File: src/rtl/sbox_table_loader.sv
`default_nettype none
// ============================================================================
// Module   : sbox_table_loader
// Purpose  : Writer side of the substitution layer's LUT update port. Collects
//            a complete 32-entry x 5-bit S-box table from the configuration
//            stream into a shadow copy. It waits until the permutation datapath
//            is idle. It then writes the table into the sub_layer LUT bank at
//            one entry per cycle.
// Optional : SBOX_LOADER_CHECK_EN - reject tables that are not a bijection
//            (seen-mask check). When the macro is undefined, err_o is tied to 0.
// Ports    :
//   clk              system clock
//   rst_n            asynchronous active-low reset
//   load_req_i       single-cycle request to start (or restart) a table load
//   word_valid_i     configuration word valid
//   word_ready_o     configuration word accepted when high with word_valid_i
//   word_i           four packed entries, entry k at word_i[5k+4:5k]
//   perm_busy_i      permutation datapath is using the S-boxes
//   upd_sbox_o       LUT update strobe (registered)
//   sbox_new_data_o  {index[4:0], 11'b0, value[4:0]}, zero when no strobe
//   busy_o           loader is in any state other than IDLE
//   done_o           one-cycle pulse after the final update
//   err_o            last collected table was rejected
// Revision : 1.0 - initial release
// ============================================================================
module sbox_table_loader #(
    parameter int ENTRIES = 32,
    parameter int ENTRY_W = 5,
    parameter int EPW     = 4
) (
    input  logic                     clk,
    input  logic                     rst_n,
    input  logic                     load_req_i,
    input  logic                     word_valid_i,
    output logic                     word_ready_o,
    input  logic [EPW*ENTRY_W-1:0]   word_i,
    input  logic                     perm_busy_i,
    output logic                     upd_sbox_o,
    output logic [20:0]              sbox_new_data_o,
    output logic                     busy_o,
    output logic                     done_o,
    output logic                     err_o
);

    localparam logic [2:0] S_IDLE    = 3'd0;
    localparam logic [2:0] S_COLLECT = 3'd1;
    localparam logic [2:0] S_WAIT    = 3'd2;
    localparam logic [2:0] S_PROGRAM = 3'd3;
    localparam logic [2:0] S_DONE    = 3'd4;

    logic [2:0]         state_q, state_d;
    logic [2:0]         wcnt_q,  wcnt_d;
    logic [4:0]         idx_q,   idx_d;
    logic               upd_q,   upd_d;
    logic [20:0]        data_q,  data_d;
    logic               done_q,  done_d;
    logic [ENTRY_W-1:0] shadow_q [ENTRIES];

    // Restart has priority: a word presented in the same cycle as load_req_i
    // is dropped and never reaches the shadow.
    logic wr_word;
    logic table_ok;
    assign wr_word = (state_q == S_COLLECT) && word_valid_i && !load_req_i;

`ifdef SBOX_LOADER_CHECK_EN
    logic [ENTRIES-1:0] mask_q, mask_d, mask_word;
    logic               err_q,  err_d;

    // One-hot of the four values carried by the word being accepted.
    always_comb begin
        mask_word = '0;
        for (int k = 0; k < EPW; k++) begin
            mask_word[word_i[k*ENTRY_W +: ENTRY_W]] = 1'b1;
        end
    end

    // Includes the current word so the verdict is ready on the final handshake.
    assign table_ok = &(mask_q | mask_word);

    always_comb begin
        mask_d = mask_q;
        if (load_req_i && (state_q == S_IDLE || state_q == S_COLLECT)) begin
            mask_d = '0;
        end else if (wr_word) begin
            mask_d = mask_q | mask_word;
        end
    end

    always_ff @(posedge clk or negedge rst_n) begin
        if (!rst_n) begin
            mask_q <= '0;
            err_q  <= 1'b0;
        end else begin
            mask_q <= mask_d;
            err_q  <= err_d;
        end
    end

    assign err_o = err_q;
`else
    assign table_ok = 1'b1;
    assign err_o    = 1'b0;
`endif

    always_comb begin
        state_d = state_q;
        wcnt_d  = wcnt_q;
        idx_d   = idx_q;
        upd_d   = 1'b0;
        data_d  = '0;
        done_d  = 1'b0;
`ifdef SBOX_LOADER_CHECK_EN
        err_d   = err_q;
`endif
        case (state_q)
            S_IDLE: begin
                if (load_req_i) begin
                    state_d = S_COLLECT;
                    wcnt_d  = '0;
`ifdef SBOX_LOADER_CHECK_EN
                    err_d   = 1'b0;
`endif
                end
            end
            S_COLLECT: begin
                if (load_req_i) begin
                    wcnt_d = '0;
                end else if (word_valid_i) begin
                    wcnt_d = wcnt_q + 3'd1;
                    if (wcnt_q == 3'd7) begin
                        if (table_ok) begin
                            state_d = S_WAIT;
                        end else begin
                            state_d = S_IDLE;
`ifdef SBOX_LOADER_CHECK_EN
                            err_d   = 1'b1;
`endif
                        end
                    end
                end
            end
            S_WAIT: begin
                if (!perm_busy_i) begin
                    state_d = S_PROGRAM;
                    idx_d   = '0;
                end
            end
            S_PROGRAM: begin
                upd_d  = 1'b1;
                data_d = {idx_q, 11'b0, shadow_q[idx_q]};
                idx_d  = idx_q + 5'd1;
                if (idx_q == 5'd31) begin
                    state_d = S_DONE;
                end
            end
            S_DONE: begin
                done_d  = 1'b1;
                state_d = S_IDLE;
            end
            default: begin
                state_d = S_IDLE;
            end
        endcase
    end

    always_ff @(posedge clk or negedge rst_n) begin
        if (!rst_n) begin
            state_q <= S_IDLE;
            wcnt_q  <= '0;
            idx_q   <= '0;
            upd_q   <= 1'b0;
            data_q  <= '0;
            done_q  <= 1'b0;
            for (int i = 0; i < ENTRIES; i++) begin
                shadow_q[i] <= '0;
            end
        end else begin
            state_q <= state_d;
            wcnt_q  <= wcnt_d;
            idx_q   <= idx_d;
            upd_q   <= upd_d;
            data_q  <= data_d;
            done_q  <= done_d;
            if (wr_word) begin
                for (int k = 0; k < EPW; k++) begin
                    shadow_q[{wcnt_q, 2'(k)}] <= word_i[k*ENTRY_W +: ENTRY_W];
                end
            end
        end
    end

    assign word_ready_o    = (state_q == S_COLLECT);
    assign busy_o          = (state_q != S_IDLE);
    assign upd_sbox_o      = upd_q;
    assign sbox_new_data_o = data_q;
    assign done_o          = done_q;

endmodule
`default_nettype wire

File: config.mk
export PLATFORM = asap7
export DESIGN_NAME = sbox_table_loader
export DESIGN_NICKNAME = d
export VERILOG_FILES = /design/src/rtl/sbox_table_loader.sv
export SDC_FILE = /design/constraint.sdc
export NUM_CORES = 1
export LEC_CHECK = 0
export ABC_AREA = 1
export BUFFER_PORTS_ARGS = -buffer_cell BUFx2_ASAP7_75t_R
export CORE_MARGIN = 1
export CORE_UTILIZATION = 40
export CORNER = BC
export CTS_CLUSTER_DIAMETER = 25
export DETAILED_ROUTE_END_ITERATION = 10
export GPL_TIMING_DRIVEN = 0
export SYNTH_ARGS = -nofsm -noshare
export SYNTH_HDL_FRONTEND = slang
export SYNTH_SLANG_ARGS = --single-unit
File: constraint.sdc
# times in ps, capacitances in fF
create_clock -name clk -period 220 [get_ports clk]
set_input_delay 33 -clock clk [delete_from_list [all_inputs] [get_ports clk]]
set_output_delay 33 -clock clk [all_outputs]
set_load 5 [all_outputs]
== Word level (Yosys, flattened, before mapping) ==
Index checks and enable logic that the tools add are counted.

* Register bits after elaboration: 194

* Bitwise operators: 5
* Order comparisons: 9
* Reduce and logical (&&, ||, !) cells: 14
* Add/subtract/negate cells: 2
* Mux-type cells: 31
* Eq/ne operators: 13

{| class="wikitable"
|+ Operator list
! operator !! number
|-
| 160-bit bitwise mux || 4
|-
| 5-bit demux with 5-bit select || 4
|-
| 5-bit two-way mux || 7
|-
| 6-bit >= comparator (second input constant) || 5
|-
| 5-bit NOT with 6-bit output || 5
|-
| 3-bit two-way mux || 9
|-
| 5-bit binary-select mux with 5-bit select || 1
|-
| 6-bit by 1-bit < comparator with 1-bit output (second input constant) || 4
|-
| 21-bit two-way mux || 1
|-
| 3-bit case mux with 4 select lines || 1
|-
| 2-bit inequality test (second input constant) || 5
|-
| 5-bit case mux with 2 select lines || 1
|-
| 3-bit by 2-bit equality test with 1-bit output (second input constant) || 2
|-
| 3-bit equality test (second input constant) || 2
|-
| 1-bit logical AND || 6
|-
| 3-bit case mux with 2 select lines || 1
|-
| 6-bit AND reduction || 1
|-
| 5-bit by 1-bit adder with 5-bit output (second input constant) || 1
|-
| 5-bit equality test (second input constant) || 1
|-
| 2-bit nonzero test || 2
|-
| 3-bit by 1-bit adder with 3-bit output (second input constant) || 1
|-
| 3-bit by 1-bit equality test with 1-bit output (second input constant) || 1
|-
| 3-bit logical NOT || 1
|-
| 3-bit inequality test (second input constant) || 1
|-
| 6 further kinds || 7
|}

== Longest topological paths before layout ==
Gate-level depths: netlist of run 1.

* Word-level depth: 9
* Depth in mapped cells: 10

== Worst setup path before layout of run 1 ==
OpenSTA, ideal clock, no wires.

* Path type: reg2reg
* From: register state_q[0]
* To: register shadow_q[8] in the netlist's numbering
* Slack: 12.2 ps
* Data required time: 205.4 ps
* Buffers on the path: 3
* Period minus slack after synthesis: 207.8 ps
* Stages on the path, launching flop included: 10
* Setup time: 14.6 ps
* Data arrival time: 193.2 ps
* Cell sequence: DFFASRHQNx1 > INVx3 > AND3x2 > BUFx6f > AND2x6 > BUFx12f > NAND2x2 > BUFx12f > NOR2x1 > AO21x2

* Cells in the longest elaborated chain, start to end: 3

{| class="wikitable"
|+ Ends and longest elaborated chain
! what !! line !! RTL
|-
| from (decl) || 51 || <nowiki>logic [2:0] state_q, state_d;</nowiki>
|-
| from (signal assigned) || 178 || <nowiki>state_q <= state_d;</nowiki>
|-
| 3-bit by 1-bit equality test with 1-bit output || n/a ||
|-
| named net word_ready_o || 35 || <nowiki>output logic word_ready_o,</nowiki>
|-
| 1-bit logical AND (2 in series) || 63 || <nowiki>assign wr_word = (state_q == S_COLLECT) && word_valid_i && !load_req_i;</nowiki>
|-
| to (signal, indexed assignment) || 186 || <nowiki>shadow_q[{wcnt_q, 2'(k)}] <= word_i[k*ENTRY_W +: ENTRY_W];</nowiki>
|-
| to (decl) || 57 || <nowiki>logic [ENTRY_W-1:0] shadow_q [ENTRIES];</nowiki>
|}

The timed path passes the listed nets, and every way through them passes these cells.
A chain may end at the register's enable or synchronous reset.

== Final worst setup path of run 1 ==
* From: register idx_q[0]
* To: register state_q[1]

* Cells in the longest elaborated chain, start to end: 3

{| class="wikitable"
|+ Ends and longest elaborated chain
! what !! line !! RTL
|-
| from (decl) || 53 || <nowiki>logic [4:0] idx_q, idx_d;</nowiki>
|-
| from (signal assigned) || 180 || <nowiki>idx_q <= idx_d;</nowiki>
|-
| 5-bit equality test || 152 || <nowiki>if (idx_q == 5'd31) begin</nowiki>
|-
| 2-bit inequality test (no source line) || n/a ||
|-
| 6-bit AND reduction (no source line) || n/a ||
|}

No other way between the ends.

==> metrics.yaml, run 1 <==
grt_usage: 0.105
relSlewSlack: 0.547
clock-skew-final_ps: 4.54
gr-total-overflow: 0
hold_slack_ps: 3.99
reg2reg_depth: 9
drv_cap: 0
finalCritPeriodShare: 0.987
htree_levels: 4
dp_slack_ps: -9.13
clkSlewWorstSetupHoldPaths_ps: 13
wl_m4_um: 325
grt_max_degree: 67
finalNetCount: 1441
die_h_um: 21.4
critPathMostFrequentCell: "NOR2x1"
yosysTopAreaCell: "DFFASRHQNx1"
hold_path_depth: 3
end_kind: "register"
boundaryPins: 51
first_pass_iters: 3
min_period_ps: 217
syn2layout_area_growth_pct: 16.8
crit_path_cell_trace: "BUFx3, NOR2x1, BUFx2, AND3x2, NOR2x1, NOR2x1, NAND2x1, NAND2x1, OAI21x1"
p_total_w: 0.00498
netlist_area_um2: 150
timing.rr.start: "idx_q[0]$_DFFE_PN0P_"
critPathRequiredTime_ps: 278
n_antenna_cell: 0
setup_slack_ps: 2.81
fmax_mhz: 4600
yosys_warnings: 1
tightest_slew_ps: 145
rows: 71
cts_sinks: 183
initial_core_util: 0.406
fp.coreArea_um2: 371
start_kind: "register"
die_w_um: 21.4
rsz0062_at_grt: "yes"
top_layer: "M5"
min_from: "word_i[0]"
routed-via-count: 10700
cp_slowest_cell: "DFFASRHQNx1"
cts_tree: "built"
cts.root.buffer_cell: "BUFx4"
peakVddDrop_v: 0.00888
leakage_nw: 88.7
hp-class: "in -> reg"
reg2reg_slack_ps: 3
holdPathEnd: "shadow_q[115]$_DFFE_PN0P_"
synth_area_leaders: "DFFASRHQNx1, NOR2x1, NAND2x1"
critPathMaxFanout: 10
gp_congestion: 0.583
arrival_ps: 275
cts_buffer_depth: 2
initialDrtViolationCount: 177
ant_nets: 0
via_per_inst: 6.79
wl_m2_mm: 1.62
die-area_um2: 457
slew_viol_final: 0
netlist_instances: 1118
synth_cell_types: 34
place_area_um2: 167
synth_top_area_frac: 0.462
routedWlPerCell_um: 2.47
hold_viol_final: 0
portBuffers: 38
drive_gt1_frac: 0.214
critPathMaxStageDelay_ps: 49
path_class: "reg -> reg"
syn_avg_cell_area_um2: 0.134
ys_ff_latch: 183
grt_first_pass_wirelength_mm: 5.67
r2r-end: "state_q[1]$_DFFE_PN0P_"
status: "finished clean"
power_density_nw_per_um2: 28300
grt_pass1_vias: 8951
seq_area_frac_synth: 0.462
drc: 0
finalSetupViolations: 0
wl_mm: 3.88
numCtsBuffers: 17
wl_m3_mm: 1.87
clock_latency_ps: 65
dp_hpwl_mm: 2.79
final_area_um2: 176
kinds of logic after synthesis:
| family | share of synthesized area |
|---|---|
| AND/OR/NAND/NOR | 0.233 |
| AO/OA/AOI/OAI | 0.210 |
| buffers and inverters | 0.0938 |
| flip-flops | 0.462 |
| other | 0.000582 |
| XOR/XNOR | 0.00107 |
cell type report:
| class | instances | area, µm² |
|---|---|---|
| clock buffer | 25 | 4.64 |
| fill | 2020 | 195 |
| tie | 195 | 8.53 |
| timing repair buffer | 86 | 7.17 |
| multi-input combinational | 692 | 66.9 |
| inverter | 163 | 7.29 |
| buffer | 78 | 7.14 |
| clock inverter | 6 | 0.452 |
| sequential | 183 | 69.4 |
| tap | 142 | 4.14 |
worst max-delay path: cells and delay by family (launching register included):
family | cells | cell delay (ps)
simple gates | 6 | 100
buf+inv | 2 | 47
compound gates | 1 | 10
flops | 1 | 49
metal layers:
layer / up-vias / GRT usage
M6: 0 / 0
M1: 3872 / -
M3: 611 / 0.205
M5: 0 / 0.0213
M4: 62 / 0.0180
M7: - / 0
M2: 6110 / 0.268
through the flow:
stage / instances / utilization / TNS (ps)
finish: 1570 / 0.474 / 0
global route: 1570 / 0.474 / -0.0776
CTS: 1564 / 0.472 / 0
detailed placement: 1494 / 0.450 / -30.8
global placement: 1491 / 0.447 / -8905
floorplan: 1311 / - / 0
state kept, by name (all words and copies together), names as in the netlist:
signal / flops
shadow_q: 160
sbox_new_data_o: 10
done_o: 1
idx_q: 5
upd_sbox_o: 1
state_q: 3
wcnt_q: 3
how the worst max path moves through the flow:
stage | from | end | slack [ps] | depth (start not counted)
after floorplan | state_q[0]$_DFFE_PN0P_ | shadow_q[8]$_DFFE_PN0P_ | 12 | 9
after global placement | rst_n | shadow_q[27]$_DFFE_PN0P_ | -65 | 1
after detailed placement | idx_q[0]$_DFFE_PN0P_ | sbox_new_data_o[4]$_DFF_PN0_ | -9 | 9
after CTS | idx_q[1]$_DFFE_PN0P_ | sbox_new_data_o[3]$_DFF_PN0_ | 0.1 | 8
after global routing | state_q[0]$_DFFE_PN0P_ | word_ready_o | -0.05 | 4
final | idx_q[0]$_DFFE_PN0P_ | state_q[1]$_DFFE_PN0P_ | 3 | 9
power breakdown:
group | internal [W] | switching (W)
clock network | 0.000593 | 0.000470
registers | 0.00137 | 0.000136
logic | 0.000885 | 0.00153
total | 0.00285 | 0.00213
cells in the mapped netlist:
cell and n:
AND2x2 41, AND2x4 1, AND2x6 1, AND3x1 18, AND3x2 1, AO21x1 129, AO21x2 10, AO22x1 2
AO32x1 1, AOI211x1 3, AOI21x1 49, AOI22x1 2, BUFx12f 2, BUFx2 49, BUFx3 17, BUFx4f 7
BUFx6f 3, DFFASRHQNx1 183, INVx1 155, INVx2 7, INVx3 1, NAND2x1 134, NAND2x2 3, NAND3x1 1
NOR2x1 171, NOR2x2 1, NOR3x1 12, OA21x2 37, OA22x2 1, OAI21x1 72, OR4x1 1, TIEHIx1 1
TIELOx1 1, XOR2x2 1
placed cells by master (no fill, tap or decap), types with 2 or more instances in the layout:
cell         netlist  final
BUFx3             17     26
BUFx4              0      2
INVx3              1      6
BUFx2             49    120
BUFx16f            0      3
NOR3x1            12     12
AOI21x1           49     49
BUFx4f             7      9
AND3x2             1      2
NAND2x1          134    134
BUFx6f             3      6
BUFx8              0      2
NAND2x2            3      3
OAI21x1           72     72
TIELOx1            1     12
AND2x2            41     41
AOI211x1           3      3
AOI22x1            2      2
AO21x1           129    129
BUFx10             0     16
BUFx12f            2      2
INVx1            155    153
AND3x1            18     17
BUFx12             0      3
DFFASRHQNx1      183    183
OA21x2            37     37
NOR2x2             1      3
AO21x2            10     10
TIEHIx1            1    183
AO22x1             2      2
INVx2              7      9
NOR2x1           171    169
what timing repair did:
| action | 4_1_cts | 5_1_grt |
|---|---|---|
| hold buffers | 37 | 4 |
| pin swaps | 0 | 1 |
| setup buffers | 2 | 2 |
| setup endpoints to repair | 19 | 10 |
| resized for setup | 6 | 17 |
| hold endpoints to repair | 91 | 11 |
(Power assumes the default switching activity.)
==> inputs of run 2 (changes only) <==
--- a/config.mk
+++ b/config.mk
@@ -8,11 +8,12 @@
 export ABC_AREA = 1
 export BUFFER_PORTS_ARGS = -buffer_cell BUFx2_ASAP7_75t_R
 export CORE_MARGIN = 1
-export CORE_UTILIZATION = 40
+export CORE_UTILIZATION = 60
 export CORNER = BC
 export CTS_CLUSTER_DIAMETER = 25
 export DETAILED_ROUTE_END_ITERATION = 10
 export GPL_TIMING_DRIVEN = 0
+export PLACE_DENSITY = 0.8
 export SYNTH_ARGS = -nofsm -noshare
 export SYNTH_HDL_FRONTEND = slang
 export SYNTH_SLANG_ARGS = --single-unit
==> constraint.sdc (replaced) <==
# times in ps, capacitances in fF
create_clock -name clk -period 220 [get_ports clk]
set_input_delay 11 -clock clk [delete_from_list [all_inputs] [get_ports clk]]
set_output_delay 11 -clock clk [all_outputs]
set_load 5 [all_outputs]
==> run 2 against run 1 <==
The flow now finishes with violations (setup timing). Core utilization rose by 25 points. Final cell count is 1.3% higher. Die area shrank 31%. Maximum frequency down 1.4%. Clock-buffer cell count fell by 3. Non-clock buffer count grew 45.
==> metrics.yaml, run 2 (same netlist as run 1, synthesis figures left out) <==
largest_register_ffs: 160  # unchanged
drv_cap: 0  # unchanged
die-area_um2: 318  # was 457 µm²
gr-total-overflow: 0  # unchanged
dp_cells: 1467  # was 1494
regMostFlops: "shadow_q"  # unchanged
violations: "setup timing"
leakage_nw: 91.0  # was 88.7 nW
hp-class: "in -> reg"  # unchanged
critPathRequiredTime_ps: 269  # was 278 ps
cts_sinks: 183  # unchanged
hold_viol_final: 0  # unchanged
die_w_um: 17.8  # was 21.4 µm
relSlewSlack: 0.332  # was 0.547
place_area_um2: 166  # was 167 µm²
via_per_inst: 7.03  # was 6.79
path_class: "reg -> reg"  # unchanged
cts.root.buffer_cell: "BUFx4"  # unchanged
reg2reg_depth: 9  # unchanged
rsz0062_at_grt: "yes"  # unchanged
min_period_ps: 220  # was 217 ps
clock_latency_ps: 65  # about the same
dp_hpwl_mm: 2.56  # was 2.79 mm
fmax_mhz: 4540  # was 4600 MHz
initial_core_util: 0.609  # was 0.406
start_kind: "register"  # unchanged
cts_buffer_depth: 2  # unchanged
drive_gt1_frac: 0.236  # was 0.214
arrival_ps: 269  # was 275 ps
routed-via-count: 11200  # was 10700
initialDrtViolationCount: 231  # was 177
first_pass_iters: 4  # was 3
grt_max_degree: 67  # unchanged
grt_pass1_vias: 9843  # was 8951
gp_congestion: 0.607  # was 0.583
clock-skew-final_ps: 4.72  # was 4.54 ps
power_density_nw_per_um2: 28100  # was 28300 nW/µm²
grt_first_pass_wirelength_mm: 5.49  # was 5.67 mm
final_area_um2: 179  # was 176 µm²
rows: 58  # was 71
setup_slack_ps: -0.380  # was 2.81 ps
htree_levels: 4  # unchanged
instances_no_fill: 1590  # was 1570
ant_nets: 0  # unchanged
fp.coreArea_um2: 247  # was 371 µm²
hold_path_depth: 5  # was 3
routedWlPerCell_um: 2.29  # was 2.47 µm
cts_tree: "built"  # unchanged
syn2layout_area_growth_pct: 18.8  # was 16.8%
numCtsBuffers: 17  # unchanged
layout_common_cells: "DFFASRHQNx1, TIEHIx1, NOR2x1"  # unchanged
end_kind: "register"  # unchanged
drc: 0  # unchanged
p_total_w: 0.00502  # was 0.00498 W
status: "finished, violations left"  # was finished clean
wl_mm: 3.64  # was 3.88 mm
boundaryPins: 51  # unchanged
finalNetCount: 1486  # was 1441
tightest_slew_ps: 214  # was 145 ps
portBuffers: 38  # unchanged
finalSetupViolations: 1  # was 0
finalCritPeriodShare: 1.00  # was 0.987
clkSlewWorstSetupHoldPaths_ps: 14  # was 13 ps
peakVddDrop_v: 0.0117  # was 0.00888 V
hold_slack_ps: 2.10  # was 3.99 ps
die_h_um: 17.8  # was 21.4 µm
critPathMaxFanout: 10  # unchanged
n_antenna_cell: 0  # unchanged
slew_viol_final: 0  # unchanged
grt_usage: 0.140  # was 0.105
-- run 2: cell count changes in the layout (fill, tap and decap cells not counted), moves of 2 or more --
cell | previous run | this run
BUFx3 | 26 | 23
INVx1 | 153 | 155
INVx2 | 9 | 7
CKINVDCx5p33 | 0 | 2
BUFx2 | 120 | 167
INVx5 | 0 | 4
BUFx8 | 2 | 4
INVx3 | 6 | 3
BUFx12 | 3 | 1
-- run 2: final timing paths --
path / startpoint / endpoint / slack (ps)
worst max register to register: state_q[0]$_DFFE_PN0P_ / shadow_q[86]$_DFFE_PN0P_ / -0.4
min in group asynchronous: rst_n / shadow_q[1]$_DFFE_PN0P_ / 9
worst min-delay path: word_i[5] / shadow_q[150]$_DFFE_PN0P_ / 2
max in group asynchronous: rst_n / idx_q[3]$_DFFE_PN0P_ / 120
worst min register to register: idx_q[4]$_DFFE_PN0P_ / idx_q[4]$_DFFE_PN0P_ / 44
worst max-delay path: state_q[0]$_DFFE_PN0P_ / shadow_q[86]$_DFFE_PN0P_ / -0.4
-- run 2: layout make-up --
type	instances	area [µm²]
multi-input cells	692	66.8
clock buffers	22	4.30
tie cells	195	8.53
repair buffers	131	10.1
fillers	1357	68.3
clock inverters	10	1.63
inverters	163	7.26
flip-flops and latches	183	69.4
well taps	116	3.38
plain buffers	78	7.12
-- run 2: power by group --
part / switching [W] / internal [W]
clock: 0.000515 / 0.000575
sequential: 0.000137 / 0.00137
combinational: 0.00152 / 0.000902
-- run 2: worst max-delay path, stage by stage, from the launching register on --
cell and delay, ps:
DFFASRHQNx1 49, INVx3 11, AND3x2 22, BUFx6f 15, AND2x6 23, NAND2x2 13, BUFx4f 24, NAND2x1 10
OA21x2 17, BUFx2 13
-- run 2: through the flow --
stage	setup WS, ps	utilization	TNS, ps
after floorplan	12.2	-	0
after global placement	-28.4	0.668	-2769
after detailed placement	0.591	0.670	0
after CTS	0.926	0.720	0
after global routing	-3.09	0.723	-5.11
final	-0.380	0.723	-0.380
-- run 2: timing repair --
item,CTS,global route
endpoints found under the setup margin,27,17
hold buffers,86,0
resized for setup,0,14
setup buffers,1,4
endpoints found under the hold margin,187,0
-- run 2: routing by layer --
layer  up-vias  global-route usage  wire length (µm)
M7           -                   0                 0
M6           0                   0                 0
M5           2              0.0208                54
M4          75              0.0309               582
M3         982               0.291              1830
M2        6160               0.342              1170
M1        3963                   -                 -
==> inputs of run 3 (changes only) <==
--- a/config.mk
+++ b/config.mk
@@ -10,7 +10,6 @@
 export CORE_MARGIN = 1
 export CORE_UTILIZATION = 60
 export CORNER = BC
-export CTS_CLUSTER_DIAMETER = 25
 export DETAILED_ROUTE_END_ITERATION = 10
 export GPL_TIMING_DRIVEN = 0
 export PLACE_DENSITY = 0.8
==> constraint.sdc (replaced) <==
# times in ps, capacitances in fF
create_clock -name clk -period 220 [get_ports clk]
set_input_delay 44 -clock clk [delete_from_list [all_inputs] [get_ports clk]]
set_output_delay 44 -clock clk [all_outputs]
set_load 5 [all_outputs]
==> run 3 against run 2 <==
The run now ends clean. Final area shrank 3.0%. Sequential share of layout area rose by 1.2 points. Hold slack improved by 1.2 ps. Clock skew down 0.43 ps. Clock-buffer cell count is the same. Die area unchanged. Power down 0.61%. Via count fell by 3.6%. Setup slack improved by 5.2 ps. Maximum frequency up 2.4%. Largest power group unchanged.
==> metrics.yaml, run 3 (same netlist as run 1, synthesis figures left out) <==
status: "finished clean"  # was finished, violations left
min_from: "word_i[16]"  # was word_i[5]
grt_first_pass_wirelength_mm: 5.36  # was 5.49 mm
die_h_um: 17.8  # unchanged
use_m2: 0.339  # was 0.342
gr-usage-m4: 0.0305  # was 0.0309
rsz0062_at_grt: "yes"  # unchanged
setup_slack_ps: 4.85  # was -0.380 ps
power_density_nw_per_um2: 28800  # was 28100 nW/µm²
drv_cap: 0  # unchanged
initialDrtViolationCount: 236  # was 231
critPathMaxFanout: 5  # was 10
top_usage_layer: "M2"  # unchanged
clock_latency_ps: 64  # was 65 ps
gp_congestion: 0.607  # unchanged
grt_usage: 0.137  # was 0.140
tightest_slew_ps: 159  # was 214 ps
syn2layout_area_growth_pct: 15.3  # was 18.8%
fmax_mhz: 4650  # was 4540 MHz
peakVddDrop_v: 0.0118  # was 0.0117 V
arrival_ps: 171  # was 269 ps
die-area_um2: 318  # unchanged
n_fill_cell: 1391  # was 1357
finalSetupViolations: 0  # was 1
utilization: 0.702  # was 0.723
m3_usage: 0.281  # was 0.291
cts.root.buffer_cell: "BUFx4"  # unchanged
slew_viol_final: 0  # unchanged
layout_common_cells: "DFFASRHQNx1, TIEHIx1, NOR2x1"  # unchanged
dp_slack_ps: 0.591  # unchanged
reg2reg_depth: 10  # was 9
via_per_inst: 7.10  # was 7.03
place_area_um2: 166  # unchanged
wl_mm: 3.55  # was 3.64 mm
portBuffers: 38  # unchanged
final_area_um2: 173  # was 179 µm²
timing.rr.start: "idx_q[1]$_DFFE_PN0P_"  # was state_q[0]$_DFFE_PN0P_
critPathRequiredTime_ps: 176  # was 269 ps
cts_buffer_depth: 2  # unchanged
hp-class: "in -> reg"  # unchanged
hold_slack_ps: 3.34  # was 2.10 ps
finalNetCount: 1414  # was 1486
largest_register_ffs: 160  # unchanged
boundaryPins: 51  # unchanged
clkSlewWorstSetupHoldPaths_ps: 16  # was 14 ps
routedWlPerCell_um: 2.34  # was 2.29 µm
fp.coreArea_um2: 247  # unchanged
finalCritPeriodShare: 0.978  # was 1.00
ant_nets: 0  # unchanged
cts_tree: "built"  # unchanged
cts_sinks: 183  # unchanged
gr-total-overflow: 0  # unchanged
holdPathEnd: "shadow_q[21]$_DFFE_PN0P_"  # was shadow_q[150]$_DFFE_PN0P_
reg2reg_slack_ps: 6  # was -0.4 ps
grt_pass1_vias: 9469  # was 9843
initial_core_util: 0.609  # unchanged
grt_max_degree: 67  # unchanged
hold_path_depth: 3  # was 5
routed-via-count: 10800  # was 11200
r2r-end: "sbox_new_data_o[2]$_DFF_PN0_"  # was shadow_q[86]$_DFFE_PN0P_
dp_hpwl_mm: 2.56  # unchanged
path_class: "reg -> out"  # was reg -> reg
hold_viol_final: 0  # unchanged
htree_levels: 4  # unchanged
clock-skew-final_ps: 4.29  # was 4.72 ps
first_pass_iters: 4  # unchanged
drc: 0  # unchanged
relSlewSlack: 0.505  # was 0.332
min_period_ps: 215  # was 220 ps
rows: 58  # unchanged
die_w_um: 17.8  # unchanged
numCtsBuffers: 17  # unchanged
leakage_nw: 87.3  # was 91.0 nW
drive_gt1_frac: 0.195  # was 0.236
regMostFlops: "shadow_q"  # unchanged
n_antenna_cell: 0  # unchanged
end_kind: "primary output"  # was register
start_kind: "register"  # unchanged
run 3: area by class of cell:
class,instances,area [µm²],area share
flip-flops and latches,183,69.4,0.400
multi-input cells,692,66.9,0.386
tie cells,195,8.53,0.0492
inverters,163,7.26,0.0419
plain buffers,77,6.79,0.0392
repair buffers,60,5.13,0.0296
clock buffers,22,4.30,0.0248
well taps,116,3.38,0.0195
clock inverters,10,1.63,0.00942
run 3: worst max path at each step:
stage | startpoint | depth (start not counted) | slack [ps] | endpoint
finish | state_q[1]$_DFFE_PN0P_ | 2 | 5 | word_ready_o
global route | idx_q[0]$_DFFE_PN0P_ | 9 | -2 | sbox_new_data_o[4]$_DFF_PN0_
CTS | state_q[0]$_DFFE_PN0P_ | 4 | -1 | busy_o
detailed placement | state_q[0]$_DFFE_PN0P_ | 9 | 0.6 | shadow_q[17]$_DFFE_PN0P_
global placement | rst_n | 1 | -61 | state_q[0]$_DFFE_PN0P_
floorplan | state_q[0]$_DFFE_PN0P_ | 9 | 12 | shadow_q[8]$_DFFE_PN0P_
run 3: routing by layer:
metal	wire, µm	up-vias
M4	543	62
M2	1180	5944
M7	0	-
M1	-	3819
M5	48	0
M3	1780	950
M6	0	0
run 3: through the flow:
stage / cells / power [W] / TNS, ps
2_1_floorplan: 1311 / 0.00343 / 0
3_3_place_gp: 1465 / 0.00380 / -8808
3_5_place_dp: 1467 / 0.00382 / 0
4_1_cts: 1510 / 0.00491 / -2.54
5_1_grt: 1518 / 0.00512 / -6.48
6_report: 1518 / 0.00499 / 0
run 3: where the power goes:
group / switching, W / leakage (nW) / internal [W]
Sequential: 0.000137 / 20.1 / 0.00137
Combinational: 0.00151 / 62.4 / 0.000887
Clock: 0.000514 / 4.84 / 0.000575
Total: 0.00216 / 87.3 / 0.00283
run 3: worst max-delay path, cell delays in order (launching register included):
cell and delay (ps):
DFFASRHQNx1 57, AND3x4 33, BUFx6f 15
run 3: timing repair:
item,4_1_cts,5_1_grt
setup endpoints to repair,29,8
pin swaps,0,1
setup buffers,3,7
hold buffers,8,2
resized for setup,3,8
hold endpoints to repair,13,5
